<file path="src/rtl/imem_loader_pkg.sv">
// imem_loader_pkg
//   Shared constants for the instruction-memory loader: FSM state encoding,
//   frame geometry, and small state-decoding helpers used by the loader FSM.
//   The frame is LEN_LO, LEN_HI, then BYTES_PER_WORD bytes per word (LSB first),
//   optionally followed by one XOR checksum byte (LOADER_CHECKSUM_EN).
package imem_loader_pkg;

    localparam int BYTES_PER_WORD = 4;
    localparam int LEN_BYTES      = 2;

    localparam logic [2:0] ST_IDLE   = 3'd0;
    localparam logic [2:0] ST_LEN_LO = 3'd1;
    localparam logic [2:0] ST_LEN_HI = 3'd2;
    localparam logic [2:0] ST_DATA   = 3'd3;
    localparam logic [2:0] ST_CHK    = 3'd4;
    localparam logic [2:0] ST_FIN    = 3'd5;
    localparam logic [2:0] ST_ERR    = 3'd6;

    // States in which the loader takes a byte from the host link.
    function automatic logic st_accepts_byte(input logic [2:0] st);
        return (st == ST_LEN_LO) || (st == ST_LEN_HI) || (st == ST_DATA) || (st == ST_CHK);
    endfunction

    // States in which the CPU must be held off the instruction memory.
    function automatic logic st_holds_cpu(input logic [2:0] st);
        return st_accepts_byte(st) || (st == ST_FIN);
    endfunction

endpackage

</file>
<file path="src/rtl/imem_loader_if.sv">
// imem_loader_if
//   Bundles the host byte stream (in_valid/in_data/in_ready) and the
//   instruction-memory write port (im_we/im_a/im_d).
//   slave  : loader side (consumes bytes, drives the IM write port)
//   master : host/memory side (drives bytes, observes the write port)
interface imem_loader_if #(
    parameter int ADDR_W = 8
);
    logic              in_valid;
    logic [7:0]        in_data;
    logic              in_ready;
    logic              im_we;
    logic [ADDR_W-1:0] im_a;
    logic [31:0]       im_d;

    modport slave (
        input  in_valid,
        input  in_data,
        output in_ready,
        output im_we,
        output im_a,
        output im_d
    );

    modport master (
        output in_valid,
        output in_data,
        input  in_ready,
        input  im_we,
        input  im_a,
        input  im_d
    );
endinterface

</file>
<file path="src/rtl/imem_loader_byte_packer.sv">
// byte_packer
//   Assembles little-endian 32-bit words from a byte stream. Byte k of a word
//   lands in bits [8k+7:8k]. When the 4th byte arrives the word register is
//   loaded and word_valid pulses for one cycle; word holds its value otherwise.
// Ports
//   clk, rst_n   clock, asynchronous active-low reset
//   clr          restart at byte 0 (new frame); partial bytes discarded
//   byte_valid   byte_data is consumed this cycle
//   byte_data    incoming byte
//   word         last assembled word (0 after reset)
//   word_valid   1-cycle pulse, the cycle after the 4th byte
//   last_byte    the next consumed byte completes the word
module byte_packer
    import imem_loader_pkg::*;
(
    input  logic        clk,
    input  logic        rst_n,
    input  logic        clr,
    input  logic        byte_valid,
    input  logic [7:0]  byte_data,
    output logic [31:0] word,
    output logic        word_valid,
    output logic        last_byte
);
    localparam int LANES = BYTES_PER_WORD - 1;

    logic [1:0]            idx_reg;
    logic [LANES-1:0][7:0] lane_reg;
    logic [LANES-1:0]      lane_en;
    logic [31:0]           word_reg;
    logic                  word_valid_reg;

    assign last_byte = (idx_reg == 2'(BYTES_PER_WORD - 1));

    genvar gi;
    generate
        for (gi = 0; gi < LANES; gi++) begin : g_lane_en
            assign lane_en[gi] = byte_valid && (idx_reg == 2'(gi));
        end
    endgenerate

    always_ff @(posedge clk or negedge rst_n) begin
        if (!rst_n) begin
            idx_reg        <= '0;
            lane_reg       <= '0;
            word_reg       <= '0;
            word_valid_reg <= 1'b0;
        end else begin
            word_valid_reg <= 1'b0;
            if (clr) begin
                idx_reg  <= '0;
                lane_reg <= '0;
            end else if (byte_valid) begin
                idx_reg <= idx_reg + 2'd1;
                for (int i = 0; i < LANES; i++) begin
                    if (lane_en[i]) lane_reg[i] <= byte_data;
                end
                if (last_byte) begin
                    word_reg       <= {byte_data, lane_reg[2], lane_reg[1], lane_reg[0]};
                    word_valid_reg <= 1'b1;
                end
            end
        end
    end

    assign word       = word_reg;
    assign word_valid = word_valid_reg;
endmodule

</file>
<file path="src/rtl/imem_loader.sv">
// imem_loader
//   Writer side of the instruction memory. Receives a framed byte stream,
//   assembles little-endian words and writes them sequentially from BASE_ADDR,
//   holding the CPU for the whole load.
//   Frame: LEN_LO, LEN_HI (word count N), 4*N data bytes, LSB first.
//   Optional feature macro: LOADER_CHECKSUM_EN -- a trailing byte equal to the
//   XOR of all preceding frame bytes is checked; mismatch raises err.
// Ports
//   clk, rst_n  clock, asynchronous active-low reset
//   start       1-cycle pulse, begins a frame (only honoured in IDLE)
//   bus         imem_loader_if.slave: in_valid/in_data/in_ready byte stream,
//               im_we/im_a/im_d instruction-memory write port
//   cpu_hold    CPU stall request during a load
//   done        1-cycle pulse on successful completion
//   err         sticky error flag, cleared by the next accepted start
module imem_loader
    import imem_loader_pkg::*;
#(
    parameter int ADDR_W    = 8,
    parameter int BASE_ADDR = 0
) (
    input  logic         clk,
    input  logic         rst_n,
    input  logic         start,
    imem_loader_if.slave bus,
    output logic         cpu_hold,
    output logic         done,
    output logic         err
);
    localparam int MAX_WORDS = (1 << ADDR_W) - BASE_ADDR;

    logic [2:0]        state_reg, state_next;
    logic              fin_wait_reg, fin_wait_next;
    logic [7:0]        len_lo_reg;
    logic [15:0]       len_reg;
    logic [ADDR_W:0]   word_cnt_reg;
    logic [ADDR_W-1:0] addr_reg;
    logic              err_reg;

    logic              xfer;
    logic              start_acc;
    logic              data_xfer;
    logic              last_data;
    logic [15:0]       len_full;
    logic [31:0]       words_after;
    logic [31:0]       pk_word;
    logic              pk_valid;
    logic              pk_last;

    assign bus.in_ready = st_accepts_byte(state_reg);
    assign cpu_hold     = st_holds_cpu(state_reg);
    // FIN entered from DATA waits one cycle so done follows the final write.
    assign done         = (state_reg == ST_FIN) && !fin_wait_reg;
    assign err          = err_reg;

    assign xfer        = bus.in_valid && bus.in_ready;
    assign start_acc   = start && (state_reg == ST_IDLE);
    assign data_xfer   = xfer && (state_reg == ST_DATA);
    assign len_full    = {bus.in_data, len_lo_reg};
    assign words_after = 32'(word_cnt_reg) + 32'd1;
    assign last_data   = data_xfer && pk_last && (words_after == {16'd0, len_reg});

`ifdef LOADER_CHECKSUM_EN
    logic [7:0] chk_reg;
    logic       chk_ok;

    assign chk_ok = (bus.in_data == chk_reg);

    always_ff @(posedge clk or negedge rst_n) begin
        if (!rst_n) begin
            chk_reg <= '0;
        end else if (start_acc) begin
            chk_reg <= '0;
        end else if (xfer && (state_reg != ST_CHK)) begin
            chk_reg <= chk_reg ^ bus.in_data;
        end
    end
`endif

    always_comb begin
        state_next    = state_reg;
        fin_wait_next = fin_wait_reg;
        case (state_reg)
            ST_IDLE: begin
                if (start) state_next = ST_LEN_LO;
            end
            ST_LEN_LO: begin
                if (xfer) state_next = ST_LEN_HI;
            end
            ST_LEN_HI: begin
                if (xfer) begin
                    if (len_full == 16'd0) begin
                        state_next    = ST_FIN;
                        fin_wait_next = 1'b0;
                    end else if ({16'd0, len_full} > 32'(MAX_WORDS)) begin
                        state_next = ST_ERR;
                    end else begin
                        state_next = ST_DATA;
                    end
                end
            end
            ST_DATA: begin
                if (last_data) begin
`ifdef LOADER_CHECKSUM_EN
                    state_next = ST_CHK;
`else
                    state_next    = ST_FIN;
                    fin_wait_next = 1'b1;
`endif
                end
            end
`ifdef LOADER_CHECKSUM_EN
            ST_CHK: begin
                if (xfer) begin
                    if (chk_ok) begin
                        state_next    = ST_FIN;
                        fin_wait_next = 1'b0;
                    end else begin
                        state_next = ST_ERR;
                    end
                end
            end
`endif
            ST_FIN: begin
                if (fin_wait_reg) fin_wait_next = 1'b0;
                else              state_next    = ST_IDLE;
            end
            ST_ERR:  state_next = ST_IDLE;
            default: state_next = ST_IDLE;
        endcase
    end

    always_ff @(posedge clk or negedge rst_n) begin
        if (!rst_n) begin
            state_reg    <= ST_IDLE;
            fin_wait_reg <= 1'b0;
            len_lo_reg   <= '0;
            len_reg      <= '0;
            word_cnt_reg <= '0;
            addr_reg     <= ADDR_W'(BASE_ADDR);
            err_reg      <= 1'b0;
        end else begin
            state_reg    <= state_next;
            fin_wait_reg <= fin_wait_next;

            if (start_acc)                  err_reg <= 1'b0;
            else if (state_next == ST_ERR)  err_reg <= 1'b1;

            if (start_acc) word_cnt_reg <= '0;

            if (xfer && (state_reg == ST_LEN_LO)) len_lo_reg <= bus.in_data;
            if (xfer && (state_reg == ST_LEN_HI)) len_reg    <= len_full;

            // Address is latched with the 4th byte so it lines up with the
            // packer's word_valid pulse one cycle later.
            if (data_xfer && pk_last) begin
                addr_reg     <= ADDR_W'(BASE_ADDR) + word_cnt_reg[ADDR_W-1:0];
                word_cnt_reg <= word_cnt_reg + (ADDR_W + 1)'(1);
            end
        end
    end

    byte_packer u_packer (
        .clk        (clk),
        .rst_n      (rst_n),
        .clr        (start_acc),
        .byte_valid (data_xfer),
        .byte_data  (bus.in_data),
        .word       (pk_word),
        .word_valid (pk_valid),
        .last_byte  (pk_last)
    );

    assign bus.im_we = pk_valid;
    assign bus.im_a  = addr_reg;
    assign bus.im_d  = pk_word;
endmodule

</file>
<file path="src/flat_wrapper.sv">
// flat-port wrapper written by rule: the top's interface ports become plain ports
module imem_loader_flat import imem_loader_pkg::*;
#(
    parameter int ADDR_W    = 8,
    parameter int BASE_ADDR = 0
)
  (clk, rst_n, start, cpu_hold, done, err, bus_in_valid, bus_in_data, bus_in_ready, bus_im_we, bus_im_a, bus_im_d);
  imem_loader_if #(.ADDR_W(ADDR_W)) bus_i ();
  input  logic clk;
  input  logic rst_n;
  input  logic start;
  output logic cpu_hold;
  output logic done;
  output logic err;
  input wire logic [$bits(bus_i.in_valid)-1:0] bus_in_valid;
  input wire logic [$bits(bus_i.in_data)-1:0] bus_in_data;
  output wire logic [$bits(bus_i.in_ready)-1:0] bus_in_ready;
  output wire logic [$bits(bus_i.im_we)-1:0] bus_im_we;
  output wire logic [$bits(bus_i.im_a)-1:0] bus_im_a;
  output wire logic [$bits(bus_i.im_d)-1:0] bus_im_d;
  assign bus_i.in_valid = bus_in_valid;
  assign bus_i.in_data = bus_in_data;
  assign bus_in_ready = bus_i.in_ready;
  assign bus_im_we = bus_i.im_we;
  assign bus_im_a = bus_i.im_a;
  assign bus_im_d = bus_i.im_d;
  imem_loader #(.ADDR_W(ADDR_W), .BASE_ADDR(BASE_ADDR)) u_core (.clk(clk), .rst_n(rst_n), .start(start), .bus(bus_i), .cpu_hold(cpu_hold), .done(done), .err(err));
endmodule
</file>
<file path="config.mk">
export PLATFORM = asap7
export DESIGN_NAME = imem_loader_flat
export DESIGN_NICKNAME = d
export VERILOG_FILES = /design/src/rtl/imem_loader_pkg.sv /design/src/rtl/imem_loader_if.sv /design/src/rtl/imem_loader_byte_packer.sv /design/src/rtl/imem_loader.sv /design/src/flat_wrapper.sv
export SDC_FILE = /design/constraint.sdc
export NUM_CORES = 1
export LEC_CHECK = 0
export ABC_AREA = 1
export BUFFER_PORTS_ARGS = -buffer_cell BUFx2_ASAP7_75t_R
export CORE_ASPECT_RATIO = 0.8
export CORE_MARGIN = 1
export CORE_UTILIZATION = 54
export CORNER = BC
export DETAILED_ROUTE_END_ITERATION = 7
export GPL_TIMING_DRIVEN = 1
export PLACE_DENSITY_LB_ADDON = 0.3
export SLEW_MARGIN = 20
export SYNTH_ARGS = -nofsm -noshare
export SYNTH_HDL_FRONTEND = slang
export SYNTH_SLANG_ARGS = --single-unit
export TNS_END_PERCENT = 5
</file>
<file path="constraint.sdc">
# times in ps, capacitances in fF
create_clock -name clk -period 190 [get_ports clk]
set_input_delay 38 -clock clk [delete_from_list [all_inputs] [get_ports clk]]
set_output_delay 38 -clock clk [all_outputs]
set_load 2 [all_outputs]
</file>
# == Word level (Yosys, flattened, before mapping) ==
# Cells that the tools add are included.
# op_classes
n_addsub,3
magnitude_cmp,1
n_eq_ne,13
mux,26
bitwise,1
reduce_logical,31
# ops
cell,n
two-way mux 24 bit,2
== test 32 x 16 -> 1 bit,1
two-way mux 8 bit,3
two-way mux 3 bit,7
two-way mux 9 bit,2
greater-than comparator 16 x 9 -> 1 bit (second input constant),1
logical NOT 16 bit,1
case mux 3 bit (5 select lines),1
nonzero test 2 bit,6
logical AND 1 bit,11
adder 9 x 1 -> 10 bit (second input constant),1
adder 9 x 1 -> 9 bit (second input constant),1
== test 3 bit (second input constant),3
two-way mux 1 bit,8
== test 3 x 2 -> 1 bit (second input constant),2
AND reduction 2 bit,3
== test 2 bit (second input constant),2
logical OR 1 bit,4
two-way mux 2 bit,2
inequality test 2 x 1 -> 1 bit (second input constant),2
AND reduction 4 bit,1
== test 3 x 1 -> 1 bit (second input constant),1
logical NOT 3 bit,1
case mux 1 bit (3 select lines),1
other kinds (8),8
# word_totals
reg_bits,105
inputBits,12
out_inout_bits,45

# == Depth between registers and ports, before layout ==
# Gate-level depths: netlist of the first run.
# depth
word_depth,13
ltp_mapped,12

# == By module ==
# A second synthesis of the first run with hierarchy kept.
# hier_totals
hier_cells,604
area_unflattened_um2,87.626
# by_module_without_submodules
module,n_inst,cells_each,area_per_inst_um2
byte_packer,1,292,45.344
imem_loader,1,312,42.282

# == Least setup slack after synthesis of the first run ==
# OpenSTA, ideal clock, no wires.
# synth_path
kind,reg-to-reg
from,reg u_core.state_reg[2]
to,reg u_core.state_reg[1]
setup_time_ps,14.7
arrival_ps,193.6
setup_slack_ps,-18.4
stages_incl_launch_ff,11
synth_period_minus_slack_ps,208.4
path_cell_list,DFFASRHQNx1 -> NAND2x2 -> NOR2x2 -> AND2x4 -> NAND2x2 -> AOI21x1 -> NAND2x1 -> NOR2x1 -> NAND2x1 -> OR2x2 -> AO21x1
# synth_via
elab_chain_cells,10
word_cells_on_any_way,17
cone_classes,eq/ne: 5; mux: 4; reduce/logical: 8
# synth_lines
item,line_no,rtl
from (decl),imem_loader.sv:32,"logic [2:0] state_reg, state_next;"
from (signal assigned),imem_loader.sv:143,state_reg <= state_next;
== test 3 x 1 -> 1 bit or == test 3 x 2 -> 1 bit (tied branches),"imem_loader_pkg.sv:21, imem_loader.sv:83",
logical OR 1 bit (3 in a row),imem_loader_pkg.sv:21,return (st == ST_LEN_LO) || (st == ST_LEN_HI) || (st == ST_DATA) || (st == ST_CHK);
logical AND 1 bit,imem_loader.sv:56,assign xfer = bus.in_valid && bus.in_ready;
logical AND 1 bit,imem_loader.sv:58,assign data_xfer = xfer && (state_reg == ST_DATA);
logical AND 1 bit (2 in a row),imem_loader.sv:61,"assign last_data = data_xfer && pk_last && (words_after == {16'd0, len_reg});"
two-way mux 3 bit,imem_loader.sv:103,if (last_data) begin
case mux 3 bit (5 select lines) (*),imem_loader.sv:83,case (state_reg)
via u_core.state_next[1],imem_loader.sv:32,
# Mark *: on every way through the listed nets, which the timed path passes. The rest lies on a longest branch.
# A chain may end at the register's enable or synchronous reset.

# == Worst setup path in the final report of the first run ==
# layout_path
from,reg u_core.state_reg[1]
to,out bus_in_ready
# layout_via
elab_chain_cells,4
word_cells_on_any_way,7
cone_classes,eq/ne: 4; reduce/logical: 3
# layout_lines
item,line_no,rtl
== test 3 x 1 -> 1 bit or == test 3 x 2 -> 1 bit (tied branches),imem_loader_pkg.sv:21,
logical OR 1 bit (2 in a row),imem_loader_pkg.sv:21,
logical OR 1 bit (*),imem_loader_pkg.sv:21,
to (decl),flat_wrapper.sv:17,output wire logic [$bits(bus_i.in_ready)-1:0] bus_in_ready;
# Mark *: on every way between the ends. The rest lies on a longest branch, timed or not.

==> flow_metrics.tcl, run 1 <==
set metrics [dict create \
    synth_cells 527 \
    ys_warn_count 1 \
    grt.overflow.total 0 \
    yosys.area_share.simple_pct 21.8 \
    cp_cell_sequence "BUFx3 -> AND2x4 -> NAND2x1 -> BUFx3 -> AND2x2 -> BUFx3" \
    yosysSeqAreaShare_pct 52.5 \
    vias 5202 \
    ctsRootBufferMaster "BUFx4" \
    drc_errors 0 \
    clock_path_buffers 2 \
    grt_max_degree 32 \
    antenna_cells 0 \
    port-buffer-count 56 \
    slew_headroom_pct 83.1 \
    endpoint "bus_in_ready" \
    firstDrtPassIters 3 \
    ys.flop_type "DFFASRHQNx1" \
    final_core_util_pct 70.0 \
    area_growth_pct 24.9 \
    dpl.hpwl_um 1110 \
    htreeDepth 3 \
    timing.rr.end "u_core.state_reg[1]$_DFF_PN0_" \
    nets 766 \
    tightest_slew_ps 54.1 \
    hp-class "in -> reg" \
    reg2reg_depth 10 \
    synth_compound_area_share_pct 16.1 \
    powerDensity_nw_per_um2 29200 \
    clk_pin_slew_ps 23 \
    initial_core_util_pct 56.1 \
    routabilityCongestion 0.568 \
    maxCapViolCount 0 \
    insertion_delay_ps 51 \
    async_flop_share_pct 100 \
    worstSetupStartpointType "flop" \
    synth.cell_area_um2 75.8 \
    vias_per_cell 6.23 \
    die_h_um 12.6 \
    peakVddDrop_uv 9120 \
    r2r_setup_slack_ps -30 \
    critPathMaxStageDelay_ps 48 \
    synth_fa_ha_area_share_pct 0 \
    cp-startpoint "u_core.state_reg[1]$_DFF_PN0_" \
    syn_area_per_cell_um2 0.144 \
    synth_comb_area_leader "simple AND/OR/NAND/NOR gates" \
    fin_skew_ps 3.83 \
    cp_data_required_time_ps 152 \
    synth-xor-area-share_pct 1.31 \
    status "finished with violations" \
    cts_tree "done" \
    max_freq_mhz 4480 \
    slew_violations 0 \
    dieArea_um2 192 \
    first_iter_violations 119 \
    pre_cts_ws_ps -30.2 \
    setup_viol 59 \
    cpMaxStageDelayCell "DFFASRHQNx1" \
    path_class "reg -> out" \
    ys_ff_latch 105 \
    worst_slack_ps -33.0 \
    fp-row-count 38 \
    cts.sinks 105 \
    cp.arrival_ps 185 \
    wl_per_cell_um 1.72 \
    grt_pass1_wl_um 2350 \
    rsz0062_at_grt "true" \
    cp_max_fo 3 \
    fin_setup_tns_ps -565 \
    detail-route-antenna-nets 0 \
    grt_pass1_vias 4951 \
    m3_usage_pct 19.3 \
    grt_usage_pct 9.46 \
    finalCritPeriodShare_pct 117 \
    yosys.cell_types.count 32 \
    core_area_um2 135 \
    r2r_start "u_core.word_cnt_reg[0]$_DFFE_PN0P_" \
    die_x_um 15.2 \
    globalRoutem4Util_pct 3.34 \
    cts_buffers 9 \
    worst_path_most_repeated_cell "BUFx3" \
    grtUsagem2_pct 22.1 \
    min_period_ps 223 \
    endpoint_kind "output pin" \
    largest_register_ffs 32 \
    violations "setup timing" \
    finalHoldViolCount 0 \
    p_leak_nw 49.4 \
    pin_count 57 \
    drive_gt1_share_pct 26.4 \
    fin_hold_ws_ps 4.74 \
    drt_wl_total_um 1440 \
    grt.busiest_layer "M2" \
]
-- cells in the final DEF, fill, tap and decap left out, drive strengths merged, types with 2 or more instances in the layout --
cell type	n
OA21	13
AND2	11
XOR2	5
DFFASRHQN	105
NOR2	71
OAI21	14
NAND3	11
AO21	84
AO32	8
TIEHI	105
NOR3	2
AND3	31
BUF	144
OR2	2
NAND2	34
AOI21	7
AND4	3
INV	105
-- Yosys cell counts (2+ instances only) --
library cell	number	area, um^2
DFFASRHQNx1	105	39.8
INVx1	98	4.29
AO21x1	84	7.35
NOR2x1	65	5.69
AND3x1	31	2.71
NAND2x1	31	2.71
BUFx2	16	1.17
OAI21x1	14	1.63
OA21x2	13	1.33
AND2x2	10	0.875
NAND3x1	9	1.44
AO32x1	8	0.933
AOI21x1	7	0.816
NOR2x2	6	0.875
XOR2x2	4	0.642
AND4x1	3	0.306
NAND2x2	3	0.437
BUFx4f	2	0.233
BUFx6f	2	0.292
INVx2	2	0.117
NAND3x2	2	0.583
OR2x2	2	0.175
-- cell type report --
cell class	instances	area [um^2]
repair buffers	133	11.8
clock buffers	11	1.17
tie cells	105	4.59
inverters	101	4.53
multi-input cells	299	29.9
fillers	694	40.5
flip-flops and latches	105	39.8
well taps	76	2.22
clock inverters	5	0.671
-- routing by layer --
layer / wire, um / vias up
M6: 0 / 0
M1: - / 2000
M7: 0 / -
M2: 509 / 2863
M5: 27 / 0
M3: 724 / 296
M4: 173 / 43
-- worst min-delay path by stage --
stage | endpoint | start | slack (ps) | cells past startpoint
2_1_floorplan | u_core.bus.im_a[0]$_DFFE_PN0P_ | rst_n | 21 | 0
3_3_place_gp | u_core.bus.im_a[0]$_DFFE_PN0P_ | u_core.bus.im_a[0]$_DFFE_PN0P_ | 40 | 1
3_5_place_dp | u_core.bus.im_a[0]$_DFFE_PN0P_ | u_core.bus.im_a[0]$_DFFE_PN0P_ | 40 | 1
4_1_cts | u_core.err$_DFFE_PN0P_ | rst_n | 0.3 | 2
5_1_grt | u_core.len_reg[10]$_DFFE_PN0P_ | bus_in_data[2] | 2 | 2
6_report | u_core.len_reg[12]$_DFFE_PN0P_ | bus_in_data[4] | 5 | 2
-- per-stage QoR --
| stage | power, W | instances | cell area, um^2 |
|---|---|---|---|
| detailed placement | 0.00227 | 808 | 91.1 |
| finish | 0.00276 | 835 | 94.7 |
| global placement | 0.00225 | 808 | 91.1 |
| floorplan | 0.00196 | 631 | 80.4 |
| CTS | 0.00276 | 833 | 94.4 |
| global route | 0.00285 | 835 | 94.7 |
-- cell families (layout without fill, tap and decap cells) --
family | Yosys count | after routing
AND/OR/NAND/NOR | 166 | 166
AO/OA/AOI/OAI | 127 | 127
buffers and inverters | 122 | 250
flip-flops | 105 | 105
XOR/XNOR | 6 | 6
other | 1 | 105
-- power by group --
group / switching [W] / internal (W)
clock: 0.000289 / 0.000164
combinational: 0.000584 / 0.000597
sequential: 0.000159 / 0.000968
total: 0.00103 / 0.00173
-- repair_timing --
| action | in CTS | in global routing |
|---|---|---|
| resized for setup | 15 | 3 |
| hold buffers | 1 | 1 |
| setup endpoints to repair | 80 | 80 |
| setup buffers | 9 | 1 |
| hold endpoints to repair | 9 | 3 |
| pin swaps | 12 | 6 |
-- critical path: cells and delay by family (launching register included) --
| family | cells | cell delay (ps) |
|---|---|---|
| buffers and inverters | 3 | 47 |
| flip-flops | 1 | 48 |
| AND/OR/NAND/NOR | 3 | 38 |
Power figures use the tool's default switching activity.
==> run 2: changes to the inputs <==
--- a/config.mk
+++ b/config.mk
@@ -9,2 +9,3 @@
 export BUFFER_PORTS_ARGS = -buffer_cell BUFx2_ASAP7_75t_R
+export CAP_MARGIN = 10
 export CORE_ASPECT_RATIO = 0.8
@@ -15,3 +16,3 @@
 export GPL_TIMING_DRIVEN = 1
-export PLACE_DENSITY_LB_ADDON = 0.3
+export PLACE_DENSITY = 0.79
 export SLEW_MARGIN = 20
==> constraint.sdc (replaced) <==
# times in ps, capacitances in fF
create_clock -name clk -period 190 [get_ports clk]
set_input_delay 19 -clock clk [delete_from_list [all_inputs] [get_ports clk]]
set_output_delay 19 -clock clk [all_outputs]
set_load 2 [all_outputs]
==> run 2 against run 1 <==
The flow still finishes with violations (setup timing). Register-to-register slack improved by 2 ps. Sequential share of layout area down 0.60 points. Count of clock-buffer cells in the layout did not move. Non-clock buffer count rose by 5. Worst setup slack gained 5.5 ps. First-iteration DRC count decreased by 13%. Clock power rose by 6.0%. Global-route usage barely moved. Clock skew is 0.19 ps higher. Critical endpoint is now u_core.err$_DFFE_PN0P_. Largest cell class unchanged. Largest power group unchanged.
==> flow_metrics.tcl, run 2 (same netlist as run 1, synthesis figures left out) <==
set metrics [dict create \
    finalCritPeriodShare_pct 115 \
    cp_max_fo 6 \
    initial_core_util_pct 56.1 \
    min_period_ps 218 \
    finalHoldViolCount 0 \
    dpl.hpwl_um 1060 \
    drive_gt1_share_pct 28.1 \
    grt_max_degree 35 \
    violations "setup timing" \
    largest_register_ffs 32 \
    swShare_pct 37.2 \
    clock_path_buffers 2 \
    crit_family "simple AND/OR/NAND/NOR gates" \
    cts_tree "done" \
    routabilityCongestion 0.566 \
    drc_errors 0 \
    fin_hold_ws_ps 2.84 \
    cp_cell_sequence "BUFx3 -> NOR3x2 -> NAND3x2 -> OAI21x1 -> NAND2x1 -> XOR2x2 -> NAND2x2 -> OAI21x1 -> NAND2x1 -> AOI21x1" \
    area_growth_pct 26.7 \
    p_leak_nw 52.0 \
    wl_m2_um 524 \
    max_freq_mhz 4600 \
    port-buffer-count 56 \
    peakVddDrop_uv 9340 \
    first_iter_violations 103 \
    grt_usage_pct 9.47 \
    detail-route-antenna-nets 0 \
    wl_per_cell_um 1.73 \
    netSwitchingPower_w 0.00104 \
    htreeDepth 3 \
    dieArea_um2 192 \
    critPathMaxStageDelay_ps 57 \
    clockPowerShare_pct 17.1 \
    n_fill_cell 678 \
    clk_pin_slew_ps 24 \
    place_area_um2 90.5 \
    grt_pass1_vias 4855 \
    vias_per_cell 6.26 \
    setup_viol 75 \
    internal_power_w 0.00176 \
    die_h_um 12.6 \
    cp_data_required_time_ps 228 \
    antenna_cells 0 \
    core_area_um2 135 \
    hp-class "in -> reg" \
    slew_violations 0 \
    design_area_um2 96.0 \
    cpMaxStageDelayCell "DFFASRHQNx1" \
    rsz0062_at_grt "true" \
    grt_pass1_wl_um 2340 \
    fp-row-count 38 \
    endpoint_kind "flop" \
    pwr-share-comb_pct 42.6 \
    firstDrtPassIters 4 \
    die_x_um 15.2 \
    grt.overflow.total 0 \
    maxCapViolCount 0 \
    crit_buf_inv 1 \
    layout_common_cells "DFFASRHQNx1 (105), TIEHIx1 (105), INVx1 (93), AO21x1 (81), BUFx2 (68)" \
    seq_power_share_pct 40.3 \
    status "finished with violations" \
    tightest_slew_ps 77.6 \
    cts_buffers 9 \
    path_class "reg -> reg" \
    final_core_util_pct 71.0 \
    cts.sinks 105 \
    wl_m3_um 720 \
    nets 771 \
    insertion_delay_ps 52 \
    powerDensity_nw_per_um2 29200 \
    slew_headroom_pct 75.7 \
    cp.arrival_ps 256 \
    pin_count 57 \
    ctsRootBufferMaster "BUFx4" \
    vias 5256 \
    worst_slack_ps -27.6 \
    worstSetupStartpointType "flop" \
    fin_skew_ps 4.02 \
    m4WireLength_um 178 \
    drt_wl_total_um 1450 \
]
## run 2: changes by cell type in the layout (fill, tap and decap cells not counted), moves of 2 or more
cell and change:
INVx4 +3, NOR2x2 +3, INVx1 -2, AO21x1 -2
NOR2x1 -3, BUFx2 +11, NAND2x1 -2, BUFx16f +2
BUFx6f -3, NAND2x2 +2, BUFx3 -7, AO21x2 +2
## run 2: what timing repair did
action | CTS | global route
hold buffers | 14 | 0
setup endpoints to repair | 80 | 87
cloned | 0 | 3
pin swaps | 14 | 10
gates resized for setup | 21 | 15
setup buffers | 3 | 6
endpoints found under the hold margin | 50 | 0
## run 2: worst reg2reg max path, delay by kind of cell (launching register included)
family,cells,stage delay (ps)
simple gates,5,63
flops,1,57
compound gates,3,36
xor+xnor,1,27
buf+inv,1,21
## run 2: final timing paths
path                                                    startpoint  slack [ps]  cells after the start                               end
worst max-delay path            u_core.word_cnt_reg[0]$_DFFE_PN0P_         -28                     10            u_core.err$_DFFE_PN0P_
worst min-delay path                                bus_in_data[5]           3                      3  u_core.len_lo_reg[5]$_DFFE_PN0P_
worst max register to register  u_core.word_cnt_reg[0]$_DFFE_PN0P_         -28                     10            u_core.err$_DFFE_PN0P_
worst min register to register              u_core.err$_DFFE_PN0P_          41                      1            u_core.err$_DFFE_PN0P_
max in group asynchronous                                    rst_n         151                      4  u_core.len_lo_reg[5]$_DFFE_PN0P_
min in group asynchronous                                    rst_n           8                      4   u_core.fin_wait_reg$_DFFE_PN0P_
## run 2: layout make-up
class | instances | area, um^2 | area share, %
Timing Repair Buffer | 138 | 12.7 | 13.2
Tie cell | 105 | 4.59 | 4.78
Clock inverter | 5 | 0.437 | 0.456
Multi-Input combinational cell | 299 | 30.4 | 31.6
Tap cell | 76 | 2.22 | 2.31
Inverter | 101 | 4.58 | 4.77
Clock buffer | 11 | 1.33 | 1.38
Sequential cell | 105 | 39.8 | 41.5
## run 2: power by group through the flow
stage	Combinational, W	Sequential (W)	Clock (W)
after CTS	0.00115	0.00113	0.000481
final	0.00120	0.00113	0.000480
after global routing	0.00125	0.00114	0.000508
after global placement	0.00110	0.00115	0
after floorplan	0.000816	0.00115	0
after detailed placement	0.00111	0.00115	0
## run 2: metal layers
metal / part of all wire [%] / track usage [%] / vias up
M7: 0 / 0 / -
M6: 0 / 0 / 0
M5: 2.1 / 2.14 / 0
M4: 12 / 3.30 / 41
M3: 50 / 18.5 / 350
M2: 36 / 22.8 / 2854
M1: - / - / 2011
## run 2: metrics by stage
| step | instances | power, W | setup WS, ps | setup TNS, ps |
|---|---|---|---|---|
| floorplan | 631 | 0.00196 | -15.6 | -588 |
| global placement | 799 | 0.00224 | -21.2 | -632 |
| detailed placement | 799 | 0.00226 | -24.8 | -724 |
| CTS | 831 | 0.00276 | -26.5 | -598 |
| global route | 840 | 0.00290 | -33.2 | -869 |
| finish | 840 | 0.00281 | -27.6 | -509 |
==> run 3: changes to the inputs <==
- PLACE_DENSITY: 0.79 -> 0.81
==> run 3 against run 2 <==
The run still ends with setup timing unresolved. Sequential share of layout area up 0.41 points. Count of clock-buffer cells in the layout up 4. Fmax up 0.31%. Clock power up 20%.
==> flow_metrics.tcl, run 3 (same netlist as run 1, synthesis figures left out) <==
set metrics [dict create \
    grt_usage_pct 9.21 \
    status "finished with violations" \
    first_iter_violations 92 \
    htreeDepth 3 \
    maxCapViolCount 0 \
    setup_viol 72 \
    core_area_um2 135 \
    cts_buffers 9 \
    grt_pass1_vias 4872 \
    cp.arrival_ps 252 \
    m4WireLength_um 158 \
    worst_path_most_repeated_cell "NAND2x1" \
    worstSetupStartpointType "flop" \
    place_area_um2 90.3 \
    pin_count 57 \
    antenna_cells 0 \
    max_freq_mhz 4610 \
    dpl.hpwl_um 1070 \
    hp-class "in -> reg" \
    finalCritPeriodShare_pct 114 \
    detail-route-antenna-nets 0 \
    cts_tree "done" \
    dieArea_um2 192 \
    grt_pass1_wl_um 2330 \
    vias_per_cell 6.30 \
    tightest_slew_ps 75.0 \
    port-buffer-count 56 \
    cp_data_required_time_ps 225 \
    fp-row-count 38 \
    path_class "reg -> reg" \
    grt_max_degree 51 \
    final_core_util_pct 70.3 \
    drive_gt1_share_pct 27.2 \
    routabilityCongestion 0.571 \
    wl_m3_um 701 \
    cts.sinks 105 \
    clk_pin_slew_ps 22 \
    die_h_um 12.6 \
    violations "setup timing" \
    top_layer "M5" \
    nets 763 \
    area_growth_pct 25.5 \
    wl_m2_um 529 \
    p_leak_nw 49.7 \
    layout_common_cells "DFFASRHQNx1 (105), TIEHIx1 (105), INVx1 (92), AO21x1 (81), BUFx2 (67)" \
    cpMaxStageDelayCell "DFFASRHQNx1" \
    insertion_delay_ps 50 \
    drc_errors 0 \
    r2r_setup_slack_ps -27 \
    powerDensity_nw_per_um2 30400 \
    rsz0062_at_grt "true" \
    worst_slack_ps -26.9 \
    slew_headroom_pct 76.5 \
    initial_core_util_pct 56.1 \
    cp_cell_sequence "BUFx3 -> NOR3x2 -> NAND3x2 -> OAI21x1 -> NAND2x1 -> XOR2x2 -> NAND2x1 -> OAI21x1 -> NAND2x1 -> AOI21x1" \
    critPathMaxStageDelay_ps 56 \
    wl_per_cell_um 1.69 \
    slew_violations 0 \
    design_area_um2 95.1 \
    clock_path_buffers 2 \
    vias 5245 \
    fin_skew_ps 3.78 \
    largest_register_ffs 32 \
    firstDrtPassIters 4 \
    finalHoldViolCount 0 \
    place_inst 798 \
    die_x_um 15.2 \
    fin_hold_ws_ps 3.13 \
    n_fill_cell 706 \
    endpoint_kind "flop" \
    min_period_ps 217 \
    cp_max_fo 6 \
    drt_wl_total_um 1410 \
    peakVddDrop_uv 9960 \
    grt.overflow.total 0 \
    stdcell_count 832 \
    power_w 0.00289 \
    ctsRootBufferMaster "BUFx4" \
]
==> run 3: critical path: cells and delay by family, from the launching register on <==
| family | cells | cell delay [ps] |
|---|---|---|
| compound gates | 3 | 35 |
| buf+inv | 1 | 21 |
| xor+xnor | 1 | 26 |
| simple gates | 5 | 62 |
| flops | 1 | 56 |
==> run 3: final cells by class <==
cell class / instances / area (um^2) / share of cell area [%]
sequential: 105 / 39.8 / 41.9
tap: 76 / 2.22 / 2.33
clock inverter: 1 / 0.102 / 0.107
timing repair buffer: 130 / 11.4 / 12.0
multi-input combinational: 299 / 30.2 / 31.7
inverter: 101 / 4.59 / 4.83
tie: 105 / 4.59 / 4.83
clock buffer: 15 / 2.20 / 2.32
==> run 3: per-layer routing <==
metal	GRT usage, %	up-vias
M5	1.67	0
M7	0	-
M1	-	1993
M3	18.5	317
M6	0	0
M4	2.82	36
M2	22.3	2899
==> run 3: worst paths after layout <==
check / endpoint / startpoint / cells after the start
setup / recovery: u_core.err$_DFFE_PN0P_ / u_core.word_cnt_reg[0]$_DFFE_PN0P_ / 10
hold / removal: u_core.len_lo_reg[5]$_DFFE_PN0P_ / bus_in_data[5] / 3
max in group asynchronous: u_core.u_packer.lane_reg[7]$_DFFE_PN0P_ / rst_n / 4
min in group asynchronous: u_core.len_reg[14]$_DFFE_PN0P_ / rst_n / 4
setup reg to reg: u_core.err$_DFFE_PN0P_ / u_core.word_cnt_reg[0]$_DFFE_PN0P_ / 10
hold reg to reg: u_core.len_reg[1]$_DFFE_PN0P_ / u_core.len_lo_reg[1]$_DFFE_PN0P_ / 1
==> run 3: what timing repair did <==
action / CTS / global route
cloned: 0 / 0
pin swaps: 12 / 10
setup buffers: 3 / 2
resized for setup: 22 / 7
endpoints found under the hold margin: 42 / 6
setup endpoints to repair: 80 / 87
hold buffers: 13 / 1
==> run 3: where the power goes <==
| group | total (W) | switching (W) | internal [W] |
|---|---|---|---|
| sequential | 0.00114 | 0.000170 | 0.000968 |
| combinational | 0.00117 | 0.000580 | 0.000593 |
| clock | 0.000575 | 0.000269 | 0.000306 |
==> run 3: per-stage QoR <==
stage                     setup WS (ps)  setup TNS, ps
after floorplan                   -15.6           -588
after global placement            -19.1           -463
after detailed placement          -24.6           -531
after CTS                         -26.5           -140
after global routing              -34.4           -678
final                             -26.9           -324
